$ cat config.mk
export PLATFORM = asap7
export DESIGN_NAME = bcd8_to_bin
export DESIGN_NICKNAME = d
export VERILOG_FILES = /design/src/rtl/bcd8_to_bin_pkg.sv /design/src/rtl/bcd8_to_bin_digit_adj.sv /design/src/rtl/bcd8_to_bin.sv
export SDC_FILE = /design/constraint.sdc
export NUM_CORES = 1
export LEC_CHECK = 0
export BUFFER_PORTS_ARGS = -buffer_cell BUFx2_ASAP7_75t_R
export CAP_MARGIN = 15
export CORE_MARGIN = 0.5
export CORE_UTILIZATION = 57
export CORNER = BC
export CTS_BUF_LIST = BUFx8_ASAP7_75t_R
export CTS_CLUSTER_DIAMETER = 5
export DETAILED_ROUTE_END_ITERATION = 8
export PLACE_DENSITY = 0.8
export SYNTH_ARGS = -nofsm -noshare
export SYNTH_HDL_FRONTEND = slang
export SYNTH_HIERARCHICAL = 1
export SYNTH_MINIMUM_KEEP_SIZE = 0
export SYNTH_SLANG_ARGS = --single-unit
$ cat constraint.sdc
# times in ps, capacitances in fF
create_clock -name CLK -period 300 [get_ports CLK]
set_input_delay 15 -clock CLK [delete_from_list [all_inputs] [get_ports CLK]]
set_output_delay 15 -clock CLK [all_outputs]
set_load 10 [all_outputs]
$ cat src/rtl/bcd8_to_bin_pkg.sv
// Shared encodings and constants for the two-digit BCD to binary converter.
package bcd8_to_bin_pkg;

  typedef enum logic [1:0] {
    IDLE  = 2'd0,
    SHIFT = 2'd1,
    FIN   = 2'd2
  } state_e;

  localparam logic [2:0] ITER_LAST        = 3'd7;
  localparam logic [3:0] BCD_ADJ          = 4'd3;
  localparam logic [3:0] DIGIT_ADJ_THRESH = 4'd8;
  localparam logic [3:0] MAX_DEC_DIGIT    = 4'd9;

endpackage

$ cat src/rtl/bcd8_to_bin_digit_adj.sv
// Reverse double-dabble digit correction: a digit of 8 or more after a right
// shift carried a half-decade across the boundary, so pull it back by 3.
module bcd_digit_adj
  import bcd8_to_bin_pkg::*;
(
  input  logic [3:0] in_i,
  output logic [3:0] out_o
);

  assign out_o = (in_i >= DIGIT_ADJ_THRESH) ? (in_i - BCD_ADJ) : in_i;

endmodule

$ cat src/rtl/bcd8_to_bin.sv
// Two-digit packed BCD to 7-bit binary, one shift per clock; DONE 9 clocks after START.
// Optional invalid-digit check enabled by defining BCD8_TO_BIN_CHECK_EN.
module bcd8_to_bin
  import bcd8_to_bin_pkg::*;
(
  input  logic CLK,
  input  logic CS,
  input  logic START,
  input  logic D0,
  input  logic D1,
  input  logic D2,
  input  logic D3,
  input  logic D4,
  input  logic D5,
  input  logic D6,
  input  logic D7,
  output logic Q0,
  output logic Q1,
  output logic Q2,
  output logic Q3,
  output logic Q4,
  output logic Q5,
  output logic Q6,
  output logic BUSY,
  output logic DONE,
  output logic ERR
);

  state_e      state_q;
  logic [2:0]  cnt_q;
  logic [15:0] word_q;
  logic [6:0]  q_q;
  logic        busy_q;
  logic        done_q;

  logic [7:0]  d_in;
  logic [15:0] word_sh;
  logic [15:0] word_d;
  logic [3:0]  tens_adj;
  logic [3:0]  units_adj;

  assign d_in = {D7, D6, D5, D4, D3, D2, D1, D0};

  // word_q = {bcd[7:0], bin[7:0]}; the BCD LSB falls into the binary MSB.
  assign word_sh = word_q >> 1;

  bcd_digit_adj u_adj_tens (
    .in_i  (word_sh[15:12]),
    .out_o (tens_adj)
  );

  bcd_digit_adj u_adj_units (
    .in_i  (word_sh[11:8]),
    .out_o (units_adj)
  );

  assign word_d = {tens_adj, units_adj, word_sh[7:0]};

`ifdef BCD8_TO_BIN_CHECK_EN
  logic flag_q;
  logic err_q;
`endif

  always_ff @(posedge CLK) begin
    if (CS) begin
      state_q <= IDLE;
      cnt_q   <= 3'd0;
      word_q  <= 16'h0000;
      q_q     <= 7'd0;
      busy_q  <= 1'b0;
      done_q  <= 1'b0;
`ifdef BCD8_TO_BIN_CHECK_EN
      flag_q  <= 1'b0;
      err_q   <= 1'b0;
`endif
    end else begin
      done_q <= 1'b0;
      case (state_q)
        IDLE: begin
          if (START) begin
            word_q  <= {d_in, 8'h00};
            cnt_q   <= 3'd0;
            busy_q  <= 1'b1;
            state_q <= SHIFT;
`ifdef BCD8_TO_BIN_CHECK_EN
            flag_q  <= (d_in[7:4] > MAX_DEC_DIGIT) || (d_in[3:0] > MAX_DEC_DIGIT);
`endif
          end
        end
        SHIFT: begin
          word_q <= word_d;
          cnt_q  <= cnt_q + 3'd1;
          if (cnt_q == ITER_LAST) begin
            state_q <= FIN;
            busy_q  <= 1'b0;
            done_q  <= 1'b1;
`ifdef BCD8_TO_BIN_CHECK_EN
            q_q     <= flag_q ? 7'd0 : word_d[6:0];
            err_q   <= flag_q;
`else
            q_q     <= word_d[6:0];
`endif
          end
        end
        FIN:     state_q <= IDLE;
        default: state_q <= IDLE;
      endcase
    end
  end

  assign {Q6, Q5, Q4, Q3, Q2, Q1, Q0} = q_q;
  assign BUSY = busy_q;
  assign DONE = done_q;
`ifdef BCD8_TO_BIN_CHECK_EN
  assign ERR  = err_q;
`else
  assign ERR  = 1'b0;
`endif

endmodule
Word-level counts from Yosys, hierarchy flattened:

Index checks and enable logic that the tools add are counted.

* $add $sub $neg: 3
* magnitude comparators: 2
* eq/ne operators: 4
* mux-type cells: 13
* bitwise gates (word level): 1
* reduce and logical (&&, ||, !) cells: 7

Operators by type and width (number)
* $pmux 16 s2: 1
* $mux 16: 1
* $mux 4: 2
* $pmux 3 s2: 1
* $reduce_and 2->1: 3
* $ge 3x4->1 const B: 1
* $ge 4x4->1 const B: 1
* $mux 2: 2
* $ne 2x2->1 const B: 2
* $pmux 2 s2: 1
* $sub 3x2->4 const B: 1
* $sub 4x2->4 const B: 1
* $add 3x1->3 const B: 1
* $eq 3x3->1 const B: 1
* $mux 1: 3
* $mux 3: 1
* $reduce_and 3->1: 1
* $eq 2x1->1 const B: 1
* $logic_not 2->1: 1
* $pmux 1 s2: 1
* $reduce_bool 2->1: 1
* $reduce_or 2->1: 1
* $not 1->1: 1

* register bits: 30
* bits of input ports: 11
* output and inout bits: 10
* word-level logic and storage cells: 36

Longest topological paths before layout:

Gate-level depths: netlist of the first run.

* word-level depth: 3
* gate-level depth with buffers: 7

Cells and area by module:

The synthesis of the first run kept the hierarchy.

By module, submodules not included
* bcd8_to_bin: instances 1, cells each 140, area an instance 18.502 sq um, sequential area each 8.456 sq um
* bcd_digit_adj: instances 2, cells each 8, area an instance 0.919 sq um, sequential area each 0.000 sq um

Worst setup path before layout of the first run:

Ideal clock, no wire load.

* kind: register to register
* start: register state_q[0]
* end: register word_q[12]
* data arrival time: 139.4 ps
* path slack: 145.5 ps
* cell stages (with the launch flop): 7
* clock period less this slack: 154.5 ps
* path through: DFFHQNx1 -> INVx1 -> BUFx4f -> NAND2x2 -> BUFx3 -> AO21x1 -> OA21x2

* longest elaborated chain between the ends: 3
* elaborated cells on any way between the ends: 6
* classes of those cells: eq/ne: 2; mux: 1; reduce/logical: 3

Ends and longest elaborated chain
* start: declaration: line bcd8_to_bin.sv:29 `state_e state_q;`
* start signal: assignment: line bcd8_to_bin.sv:66 `state_q <= IDLE;`
* start signal: assignment: line bcd8_to_bin.sv:84 `state_q <= SHIFT;`
* start signal: assignment: line bcd8_to_bin.sv:94 `state_q <= FIN;`
* $eq 2x1->1 / $logic_not 2->1 (equally long branches): line bcd8_to_bin.sv:78 `case (state_q)`
* $reduce_bool 2->1 (no line) / $ne 2x2->1 (equally long branches)
* $reduce_and 2->1 (no line)
* end signal: assignment: line bcd8_to_bin.sv:81 `word_q <= {d_in, 8'h00};`
* end signal: assignment: line bcd8_to_bin.sv:91 `word_q <= word_d;`
* end: declaration: line bcd8_to_bin.sv:31 `logic [15:0] word_q;`

Parallel ways exist; a longest one is shown, timed or not.
A chain may end at the register's enable or synchronous reset.

Worst setup path after layout of the first run:

* start: register state_q[1]
* end: register cnt_q[2]

* longest elaborated chain between the ends: 3
* elaborated cells on any way between the ends: 6
* classes of those cells: eq/ne: 2; mux: 1; reduce/logical: 3

Ends and longest elaborated chain
* $eq 2x1->1 / $logic_not 2->1 (equally long branches): line bcd8_to_bin.sv:78
* $reduce_bool 2->1 (no line) / $ne 2x2->1 (equally long branches)
* $reduce_and 2->1 (no line)
* end signal: assignment: line bcd8_to_bin.sv:92 `cnt_q <= cnt_q + 3'd1;`
* end: declaration: line bcd8_to_bin.sv:30 `logic [2:0] cnt_q;`

Parallel ways exist; a longest one is shown, timed or not.

==> metrics.log, run 1 <==
[metrics] total congestion overflow: 0
[metrics] quantity of gates resized following cts: 0
[metrics] slowest stage delay, CP: 67 ps
[metrics] unrepaired setup endpoints after global routing: no
[metrics] library cell used as clock root buffer: BUFx8_ASAP7_75t_R
[metrics] pin count of the biggest net entering global routing: 27
[metrics] count of state elements after synthesis: 29
[metrics] clock buffer count from CTS: 5
[metrics] effective utilization at floorplan: 0.609
[metrics] synthesized area per cell: 0.130 µm²
[metrics] M2 routed wirelength after detailed routing: 111 µm
[metrics] sinks on the clock net: 29
[metrics] Peak supply drop: 9.56 mV
[metrics] detailed-route vias per instance: 5.93
[metrics] global-route wire length before repair: 518 µm
[metrics] routed wire length: 291 µm
[metrics] kind of end point of the critical path: register
[metrics] Distinct cells, synth: 28
[metrics] crit path launch type: register
[metrics] DRC violations left: 0
[metrics] Power, Total: 0.341 mW
[metrics] insertion delay to the later sink of the worst-skew pair: 35 ps
[metrics] most frequent cells in the layout: DFFHQNx1_ASAP7_75t_R (29), INVx1_ASAP7_75t_R (22), BUFx2_ASAP7_75t_R (20), OA21x2_ASAP7_75t_R (17)
[metrics] clock tree from TritonCTS: done
[metrics] static leakage: 14.7 nW
[metrics] number of levels in the clock H-tree: 2
[metrics] commonest non-fill, non-tap cell in the layout: DFFHQNx1_ASAP7_75t_R
[metrics] setup slack at placement: 114 ps
[metrics] Yosys top cell by area: DFFHQNx1_ASAP7_75t_R
[metrics] top-area cell type share of the netlist area: 0.416
[metrics] area after detailed placement: 22.3 µm²
[metrics] ports placed on the boundary: 21
[metrics] relative area change from synthesis to final layout: 15.0%
[metrics] Required @ worst endpoint: 326 ps
[metrics] worst slew margin relative to its limit: 0.641
[metrics] die outline height: 6.97 µm
[metrics] number of max-capacitance violations reported: 0
[metrics] Worst Setup SP: state_q[1]$_SDFFE_PP0P_
[metrics] start point of the worst hold path: CS
[metrics] origin of the critical flop-to-flop path: state_q[1]$_SDFFE_PP0P_
[metrics] die boundary width: 6.97 µm
[metrics] total of fill cells in the finished design: 183
[metrics] total core area: 33.4 µm²
[metrics] overall die area: 48.6 µm²
[metrics] final worst path period need: 182 ps
[metrics] final worst-path setup slack: 118 ps
[metrics] average wire per cell in the routed design: 1.32 µm
[metrics] dpl hpwl: 200 µm
[metrics] final worst clock skew: 1.47 ps
[metrics] antenna cells: 0
[metrics] list of cells traversed by the critical path: INVx1, NOR2x2, OR3x2, AOI21x1
[metrics] area of the multi-input gates: 9.96 µm²
[metrics] power per cell area: 14,600 nW/µm²
[metrics] critical path class: register to register
[metrics] worst-path fanout max: 18
[metrics] routed wire length on M3: 149 µm
[metrics] register area share after synthesis: 0.416
[metrics] fraction of final layout cells sized beyond drive strength 1: 0.430
[metrics] leading post-synthesis cells by cell area: DFFHQNx1_ASAP7_75t_R (42%), OA21x2_ASAP7_75t_R (8.5%), OAI22x1_ASAP7_75t_R (5.0%), AND2x2_ASAP7_75t_R (4.7%), AO21x1_ASAP7_75t_R (4.7%)
[metrics] final weighted congestion in routability-driven placement: 0.508
[metrics] M4 wire len: 19 µm
[metrics] share of the core filled with cells in the final layout: 0.701
[metrics] slowest stage cell on the critical path: DFFHQNx1_ASAP7_75t_R
[metrics] sequential cell area: 8.46 µm²
[metrics] 1st-iter DRT viols: 11
[metrics] hold violation total from the final report: 0
[metrics] Placed Cells incl. Taps: 212
[metrics] worst endpoint data arrival time: 208 ps
[metrics] number of iterations in the first detailed-routing pass: 3
[metrics] final hold slack: 1.42 ps
[metrics] antenna-violating nets left: 0
[metrics] max-slew violations: 0
[metrics] Clock Tree Buf Depth: 2
[metrics] via count of the first global-routing pass: 1,305
[metrics] Synth warnings: 34
[metrics] clock-pin slew reported for the worst setup and hold paths after clock tree synthesis: 10 ps
[metrics] slew at the pin closest to its max-slew limit: 115 ps
[metrics] class of the worst hold path: input pin to register
[metrics] quantity of I/O buffers inserted on ports: 19
[metrics] standard-cell rows: 21
[metrics] buffer count from post-CTS setup fixing: 0
[metrics] Final Setup Violations: 0
[metrics] period utilization: 0.608
[metrics] Cell Area, Synth: 20.3 µm²
[metrics] overall track demand over capacity in global routing: 0.0833
[metrics] final instance area: 23.4 µm²
[metrics] total vias in the final route: 1,310
[metrics] Post-Layout Cell Count: 221
[metrics] status: complete, no violations
[metrics] final-stage net count: 189
[metrics] cells after synthesis: 156
[metrics] Fmax achieved: 5.49 GHz
[metrics] setup TNS: 0 ps
-- per-layer routing --
layer  track usage  share of wire  vias to the layer above
M1               -              -                      549
M2           0.164           0.38                      690
M3           0.170           0.51                       55
M4          0.0395          0.065                       16
M5          0.0360          0.034                        0
M6               0              0                        0
M7               0              0                        -
-- cell families (layout without fill, tap and decap cells) --
kind of cell    count (synthesis)  after routing  synth area share
compound gates                 48             48             0.256
xor+xnor                        6              6            0.0487
buf+inv                        32             51            0.0925
flops                          29             29             0.416
other cells                     1              5           0.00215
simple gates                   40             40             0.185
-- repair_timing --
action / 4_1_cts / 5_1_grt
endpoints found under the hold margin: 2 / 0
hold buffers: 1 / 0
setup endpoints to repair: 0 / 0
-- layout make-up --
cell class / count / area share
clock buffer: 5 / 0.0374
clock inverter: 3 / 0.00686
inverter: 23 / 0.0443
multi-input combinational: 94 / 0.426
sequential: 29 / 0.362
tap: 42 / 0.0524
tie: 5 / 0.00935
timing repair buffer: 20 / 0.0623
-- power by group --
| part | internal, mW | leakage, nW | switching, mW |
|---|---|---|---|
| Combinational | 0.0270 | 9.16 | 0.0261 |
| Sequential | 0.153 | 4.73 | 0.00322 |
| Clock | 0.0780 | 0.843 | 0.0540 |
| Total | 0.258 | 14.7 | 0.0833 |
-- flip-flops by register name, indices dropped and copies added, names as in the netlist --
signal   flops
DONE         1
q_q          7
cnt_q        3
state_q      2
BUSY         1
word_q      15
-- synthesized netlist by cell type --
library cell	count
BUFx3_ASAP7_75t_R	2
AND3x1_ASAP7_75t_R	10
OA21x2_ASAP7_75t_R	17
AOI21x1_ASAP7_75t_R	2
OR4x2_ASAP7_75t_R	1
OR3x4_ASAP7_75t_R	1
NAND2x2_ASAP7_75t_R	1
NAND2x1_ASAP7_75t_R	10
NOR2x1_ASAP7_75t_R	1
NOR2x2_ASAP7_75t_R	2
OAI22x1_ASAP7_75t_R	7
XNOR2x1_ASAP7_75t_R	2
AO21x1_ASAP7_75t_R	11
TIELOx1_ASAP7_75t_R	1
BUFx4f_ASAP7_75t_R	2
OA211x2_ASAP7_75t_R	8
OAI21x1_ASAP7_75t_R	1
AO21x2_ASAP7_75t_R	2
AND2x2_ASAP7_75t_R	11
DFFHQNx1_ASAP7_75t_R	29
BUFx2_ASAP7_75t_R	4
INVx2_ASAP7_75t_R	2
BUFx6f_ASAP7_75t_R	1
XNOR2x2_ASAP7_75t_R	2
OR3x1_ASAP7_75t_R	2
INVx1_ASAP7_75t_R	21
XOR2x2_ASAP7_75t_R	2
OR3x2_ASAP7_75t_R	1
-- worst max-delay path: cells and delay by family, from the launching register on --
kind,cells,cell delay (ps)
buffers and inverters,1,27
DFF,1,67
AOI/OAI and AO/OA,1,10
and+or+nand+nor,2,67
-- path summary, 6_finish.rpt --
kind	to	slack, ps	depth (start not counted)
worst min register to register	cnt_q[2]$_SDFFE_PP0P_	38	1
worst max-delay path	cnt_q[2]$_SDFFE_PP0P_	118	4
worst max register to register	cnt_q[2]$_SDFFE_PP0P_	118	4
worst min-delay path	cnt_q[1]$_SDFFE_PP0P_	1	3
(Power assumes the default switching activity.)
==> inputs of run 2 (changes only) <==
==> constraint.sdc (replaced) <==
# times in ps, capacitances in fF
create_clock -name CLK -period 180 [get_ports CLK]
set_input_delay 9 -clock CLK [delete_from_list [all_inputs] [get_ports CLK]]
set_output_delay 9 -clock CLK [all_outputs]
set_load 10 [all_outputs]
==> run 2 against run 1 <==
Against the previous run:
- die area unchanged
- sequential share of layout area decreased by 0.97 points
- count of clock-buffer cells in the layout increased by 2
- highest routed layer unchanged
- critical path depth unchanged
- via count decreased by 0.61%
- largest power group is now clock
- maximum frequency increased by 15%
- utilization increased by 1.9 points
- cell area increased by 2.7%
- wire length decreased by 2.4%
- sequential cell count unchanged
- largest cell class unchanged
- non-clock buffer count increased by 4
- worst hold slack improved by 1.1 ps
==> metrics.log, run 2 (synthesis gave the netlist of run 1 again) <==
[metrics] status: complete, no violations
[metrics] hold violation total from the final report: 0
[metrics] detailed-route vias per instance: 5.79
[metrics] overall die area: 48.6 µm²
[metrics] total vias in the final route: 1,302
[metrics] number of iterations in the first detailed-routing pass: 2
[metrics] sinks on the clock net: 29
[metrics] quantity of gates resized following cts: 0
[metrics] via count of the first global-routing pass: 1,262
[metrics] area of the multi-input gates: 9.96 µm²
[metrics] library cell used as clock root buffer: BUFx8_ASAP7_75t_R
[metrics] total core area: 33.4 µm²
[metrics] unrepaired setup endpoints after global routing: no
[metrics] static leakage: 15.4 nW
[metrics] clock tree from TritonCTS: done
[metrics] ports placed on the boundary: 21
[metrics] critical path class: register to register
[metrics] class of the worst hold path: input pin to register
[metrics] final worst path period need: 158 ps
[metrics] 1st-iter DRT viols: 38
[metrics] crit path launch type: register
[metrics] period utilization: 0.880
[metrics] Internal Power: 0.479 mW
[metrics] quantity of I/O buffers inserted on ports: 19
[metrics] global-route wire length before repair: 501 µm
[metrics] slowest stage delay, CP: 54 ps
[metrics] commonest non-fill, non-tap cell in the layout: DFFHQNx1_ASAP7_75t_R
[metrics] GR M3 Demand/Resource: 0.156
[metrics] clock buffer count from CTS: 5
[metrics] effective utilization at floorplan: 0.609
[metrics] setup TNS: 0 ps
[metrics] max-slew violations: 0
[metrics] total of fill cells in the finished design: 168
[metrics] global-route layer with the greatest usage: M2
[metrics] worst slew margin relative to its limit: 0.636
[metrics] clock-pin slew reported for the worst setup and hold paths after clock tree synthesis: 10 ps
[metrics] worst endpoint data arrival time: 185 ps
[metrics] setup slack at placement: 17.1 ps
[metrics] final weighted congestion in routability-driven placement: 0.473
[metrics] Required @ worst endpoint: 207 ps
[metrics] slowest stage cell on the critical path: DFFHQNx1_ASAP7_75t_R
[metrics] net switching power of the design: 0.138 mW
[metrics] die outline height: 6.97 µm
[metrics] combinational group share of total power: 0.149
[metrics] number of max-capacitance violations reported: 0
[metrics] Peak supply drop: 13.9 mV
[metrics] sequential cell fraction of total power: 0.422
[metrics] list of cells traversed by the critical path: INVx1, NOR2x2, OR3x2, AOI21x1
[metrics] power per cell area: 25,700 nW/µm²
[metrics] kind of end point of the critical path: register
[metrics] overall track demand over capacity in global routing: 0.0802
[metrics] flip-flop count of the largest register after layout: 15
[metrics] worst-path fanout max: 18
[metrics] routed wire length: 284 µm
[metrics] GR Layer Usage M4: 0.0275
[metrics] average wire per cell in the routed design: 1.26 µm
[metrics] number of levels in the clock H-tree: 2
[metrics] final-stage net count: 193
[metrics] insertion delay to the later sink of the worst-skew pair: 35 ps
[metrics] grt M2 use: 0.180
[metrics] slew at the pin closest to its max-slew limit: 116 ps
[metrics] sequential cell area: 8.46 µm²
[metrics] buffer count from post-CTS setup fixing: 0
[metrics] fraction of final layout cells sized beyond drive strength 1: 0.448
[metrics] relative area change from synthesis to final layout: 18.1%
[metrics] sw frac: 0.224
[metrics] antenna cells: 0
[metrics] antenna-violating nets left: 0
[metrics] most frequent cells in the layout: DFFHQNx1_ASAP7_75t_R (29), INVx1_ASAP7_75t_R (21), BUFx2_ASAP7_75t_R (21), OA21x2_ASAP7_75t_R (17)
[metrics] standard-cell rows: 21
[metrics] total congestion overflow: 0
[metrics] final worst-path setup slack: 21.6 ps
[metrics] registers with the highest flip-flop counts: word_q (15), q_q (7), cnt_q (3)
[metrics] Fmax achieved: 6.31 GHz
[metrics] Final Setup Violations: 0
[metrics] final worst clock skew: 1.30 ps
[metrics] pin count of the biggest net entering global routing: 27
[metrics] DRC violations left: 0
[metrics] largest register by flop count: word_q
[metrics] Clock Tree Buf Depth: 2
[metrics] die boundary width: 6.97 µm
[metrics] dpl hpwl: 200 µm
[metrics] relative contribution of the clock network to total power: 0.430
==> run 2: power groups by stage <==
stage	Sequential (mW)	Combinational (mW)	Clock (mW)
6_report	0.260	0.0916	0.265
5_1_grt	0.260	0.0950	0.276
4_1_cts	0.260	0.0914	0.268
3_5_place_dp	0.267	0.0902	0
3_3_place_gp	0.267	0.0894	0
2_1_floorplan	0.266	0.0810	0
==> run 2: path summary, 6_finish.rpt <==
path | start | endpoint | slack [ps] | cells past startpoint
max | state_q[1]$_SDFFE_PP0P_ | cnt_q[2]$_SDFFE_PP0P_ | 22 | 4
min | D6 | word_q[14]$_SDFFE_PP0P_ | 3 | 3
max reg2reg | state_q[1]$_SDFFE_PP0P_ | cnt_q[2]$_SDFFE_PP0P_ | 22 | 4
min reg2reg | cnt_q[2]$_SDFFE_PP0P_ | cnt_q[2]$_SDFFE_PP0P_ | 37 | 1
==> run 2: per-layer routing <==
metal	part of all wire	wire, µm	vias to the layer above
M1	-	-	556
M2	0.42	119	680
M3	0.50	141	51
M4	0.056	16	15
M5	0.021	6	0
M6	0	0	0
M7	0	0	-
==> run 2: area by class of cell <==
| type | instances | area share |
|---|---|---|
| sequential | 29 | 0.352 |
| timing repair buffer | 24 | 0.0771 |
| tap | 42 | 0.0510 |
| multi-input combinational | 94 | 0.414 |
| clock buffer | 7 | 0.0510 |
| tie | 5 | 0.00910 |
| inverter | 23 | 0.0431 |
| clock inverter | 1 | 0.00243 |
==> run 2: per-stage QoR <==
step	power (mW)	hold slack, ps	utilization	cell area, µm²	std cells
after floorplan	0.347	3.73	-	20.5	160
after global placement	0.356	20.1	0.677	22.6	215
after detailed placement	0.357	20.7	0.677	22.6	215
after CTS	0.619	2.45	0.720	24.0	225
after global routing	0.631	1.79	0.720	24.0	225
final	0.617	2.51	0.720	24.0	225
==> run 2: worst max-delay path, delay by kind of cell (launching register included) <==
family,cells,cell delay (ps)
AOI/OAI and AO/OA,1,9
DFF,1,54
and+or+nand+nor,2,63
buffers and inverters,1,22
==> run 2: timing repair <==
action | in CTS | in global routing
hold buffers | 2 | 0
endpoints found under the setup margin | 0 | 0
hold endpoints to repair | 3 | 0
==> inputs of run 3 (changes only) <==
--- a/config.mk
+++ b/config.mk
@@ -13,6 +13,7 @@
 export CTS_BUF_LIST = BUFx8_ASAP7_75t_R
 export CTS_CLUSTER_DIAMETER = 5
 export DETAILED_ROUTE_END_ITERATION = 8
+export MAX_ROUTING_LAYER = M5
 export PLACE_DENSITY = 0.8
 export SYNTH_ARGS = -nofsm -noshare
 export SYNTH_HDL_FRONTEND = slang
==> run 3 against run 2 <==
Against the previous run:
- combinational power is essentially flat
- via count is 0.69% lower
- clock skew about the same
- utilization unchanged
- maximum frequency down 0.19%
- register-to-register slack about the same
- worst hold slack worse by 0.14 ps
- setup slack worse by 0.30 ps
- largest power group unchanged
- cell count stayed put
- wire length grew 2.8%
==> metrics.log, run 3 (synthesis gave the netlist of run 1 again) <==
[metrics] status: complete, no violations
[metrics] setup TNS: 0 ps
[metrics] power per cell area: 25,700 nW/µm²
[metrics] Clock Tree Buf Depth: 2
[metrics] Fmax achieved: 6.30 GHz
[metrics] routed wire length on M3: 143 µm
[metrics] critical path class: register to register
[metrics] commonest non-fill, non-tap cell in the layout: DFFHQNx1_ASAP7_75t_R
[metrics] final weighted congestion in routability-driven placement: 0.488
[metrics] slew at the pin closest to its max-slew limit: 116 ps
[metrics] list of cells traversed by the critical path: INVx1, NOR2x2, OR3x2, AOI21x1
[metrics] dpl hpwl: 198 µm
[metrics] die outline height: 6.97 µm
[metrics] period utilization: 0.882
[metrics] total core area: 33.4 µm²
[metrics] depth of the worst register-to-register path: 4
[metrics] global-route wire length before repair: 500 µm
[metrics] worst endpoint data arrival time: 185 ps
[metrics] total congestion overflow: 0
[metrics] average wire per cell in the routed design: 1.30 µm
[metrics] most frequent cells in the layout: DFFHQNx1_ASAP7_75t_R (29), INVx1_ASAP7_75t_R (21), BUFx2_ASAP7_75t_R (21), OA21x2_ASAP7_75t_R (17)
[metrics] effective utilization at floorplan: 0.609
[metrics] worst path bufs/invs: 1
[metrics] insertion delay to the later sink of the worst-skew pair: 35 ps
[metrics] worst hold path cell count: 3
[metrics] number of max-capacitance violations reported: 0
[metrics] Post-Layout Cell Count: 225
[metrics] worst slew margin relative to its limit: 0.639
[metrics] pin count of the biggest net entering global routing: 27
[metrics] M4 wire len: 16 µm
[metrics] Final Setup Violations: 0
[metrics] overall track demand over capacity in global routing: 0.107
[metrics] number of iterations in the first detailed-routing pass: 2
[metrics] class of the worst hold path: input pin to register
[metrics] kind of end point of the critical path: register
[metrics] final worst path period need: 159 ps
[metrics] family of cells with the greatest summed delay on the critical path: simple AND/OR/NAND/NOR gates
[metrics] DRC violations left: 0
[metrics] library cell used as clock root buffer: BUFx8_ASAP7_75t_R
[metrics] Peak supply drop: 13.6 mV
[metrics] hold violation total from the final report: 0
[metrics] clock-pin slew reported for the worst setup and hold paths after clock tree synthesis: 10 ps
[metrics] slowest stage cell on the critical path: DFFHQNx1_ASAP7_75t_R
[metrics] clock tree from TritonCTS: done
[metrics] final worst clock skew: 1.30 ps
[metrics] quantity of gates resized following cts: 0
[metrics] crit path launch type: register
[metrics] number of levels in the clock H-tree: 2
[metrics] max-slew violations: 0
[metrics] ports placed on the boundary: 21
[metrics] die boundary width: 6.97 µm
[metrics] Required @ worst endpoint: 206 ps
[metrics] static leakage: 15.4 nW
[metrics] antenna-violating nets left: 0
[metrics] final-stage net count: 193
[metrics] relative area change from synthesis to final layout: 18.1%
[metrics] via count of the first global-routing pass: 1,249
[metrics] fraction of final layout cells sized beyond drive strength 1: 0.448
[metrics] M2 routed wirelength after detailed routing: 121 µm
[metrics] registers with the highest flip-flop counts: word_q (15), q_q (7), cnt_q (3)
[metrics] total of fill cells in the finished design: 174
[metrics] worst-path fanout max: 18
[metrics] overall die area: 48.6 µm²
[metrics] quantity of I/O buffers inserted on ports: 19
[metrics] buffer count from post-CTS setup fixing: 0
[metrics] critical path depth in cells: 4
[metrics] total vias in the final route: 1,293
[metrics] detailed-route vias per instance: 5.75
[metrics] Placed Cells incl. Taps: 215
[metrics] clock buffer count from CTS: 5
[metrics] slowest stage delay, CP: 54 ps
[metrics] 1st-iter DRT viols: 11
[metrics] sinks on the clock net: 29
[metrics] antenna cells: 0
[metrics] flip-flop count of the largest register after layout: 15
[metrics] largest register by flop count: word_q
[metrics] unrepaired setup endpoints after global routing: no
[metrics] standard-cell rows: 21
[metrics] routed wire length: 292 µm
-- run 3: cell counts in the layout (fill, tap and decap cells not counted) --
Identical to the previous run, type by type.
-- run 3: tightest hold or removal path: cells and delay by family --
family,cells,cell delay [ps]
AOI/OAI and AO/OA,2,29
buffers and inverters,1,10
-- run 3: path summary, 6_finish.rpt --
kind,start,end,slack [ps]
max,state_q[1]$_SDFFE_PP0P_,cnt_q[2]$_SDFFE_PP0P_,21
min reg2reg,cnt_q[2]$_SDFFE_PP0P_,cnt_q[2]$_SDFFE_PP0P_,37
min,D6,word_q[14]$_SDFFE_PP0P_,2
max reg2reg,state_q[1]$_SDFFE_PP0P_,cnt_q[2]$_SDFFE_PP0P_,21
-- run 3: final cells by class --
type	instances	area, µm²	area share
Clock buffer	7	1.22	0.0510
Clock inverter	1	0.0583	0.00243
Inverter	23	1.04	0.0431
Multi-Input combinational cell	94	9.96	0.414
Sequential cell	29	8.46	0.352
Tap cell	42	1.22	0.0510
Tie cell	5	0.219	0.00910
Timing Repair Buffer	24	1.85	0.0771
-- run 3: metrics by stage --
step | area (µm²) | utilization | setup WS [ps] | power [mW] | hold slack, ps
6_report | 24.0 | 0.720 | 21.3 | 0.617 | 2.37
5_1_grt | 24.0 | 0.720 | 17.8 | 0.631 | 1.83
4_1_cts | 24.0 | 0.720 | 21.5 | 0.620 | 2.17
3_5_place_dp | 22.6 | 0.677 | 17.5 | 0.357 | 20.7
3_3_place_gp | 22.6 | 0.677 | 20.2 | 0.356 | 20.1
2_1_floorplan | 20.5 | - | 25.5 | 0.347 | 3.73
-- run 3: repair_timing --
item	in CTS	in global routing
hold buffers	2	0
setup endpoints to repair	0	0
hold endpoints to repair	3	0
-- run 3: metal layers --
metal,up-vias,share of wire,track usage
M1,557,-,-
M2,671,0.41,0.175
M3,50,0.49,0.160
M4,15,0.055,0.0284
M5,0,0.034,0.0405
M6,0,0,-
M7,-,0,-
-- run 3: power by group --
part / internal [mW] / total (mW) / switching, mW
Combinational: 0.0475 / 0.0916 / 0.0441
Clock: 0.177 / 0.266 / 0.0893
Sequential: 0.255 / 0.260 / 0.00533
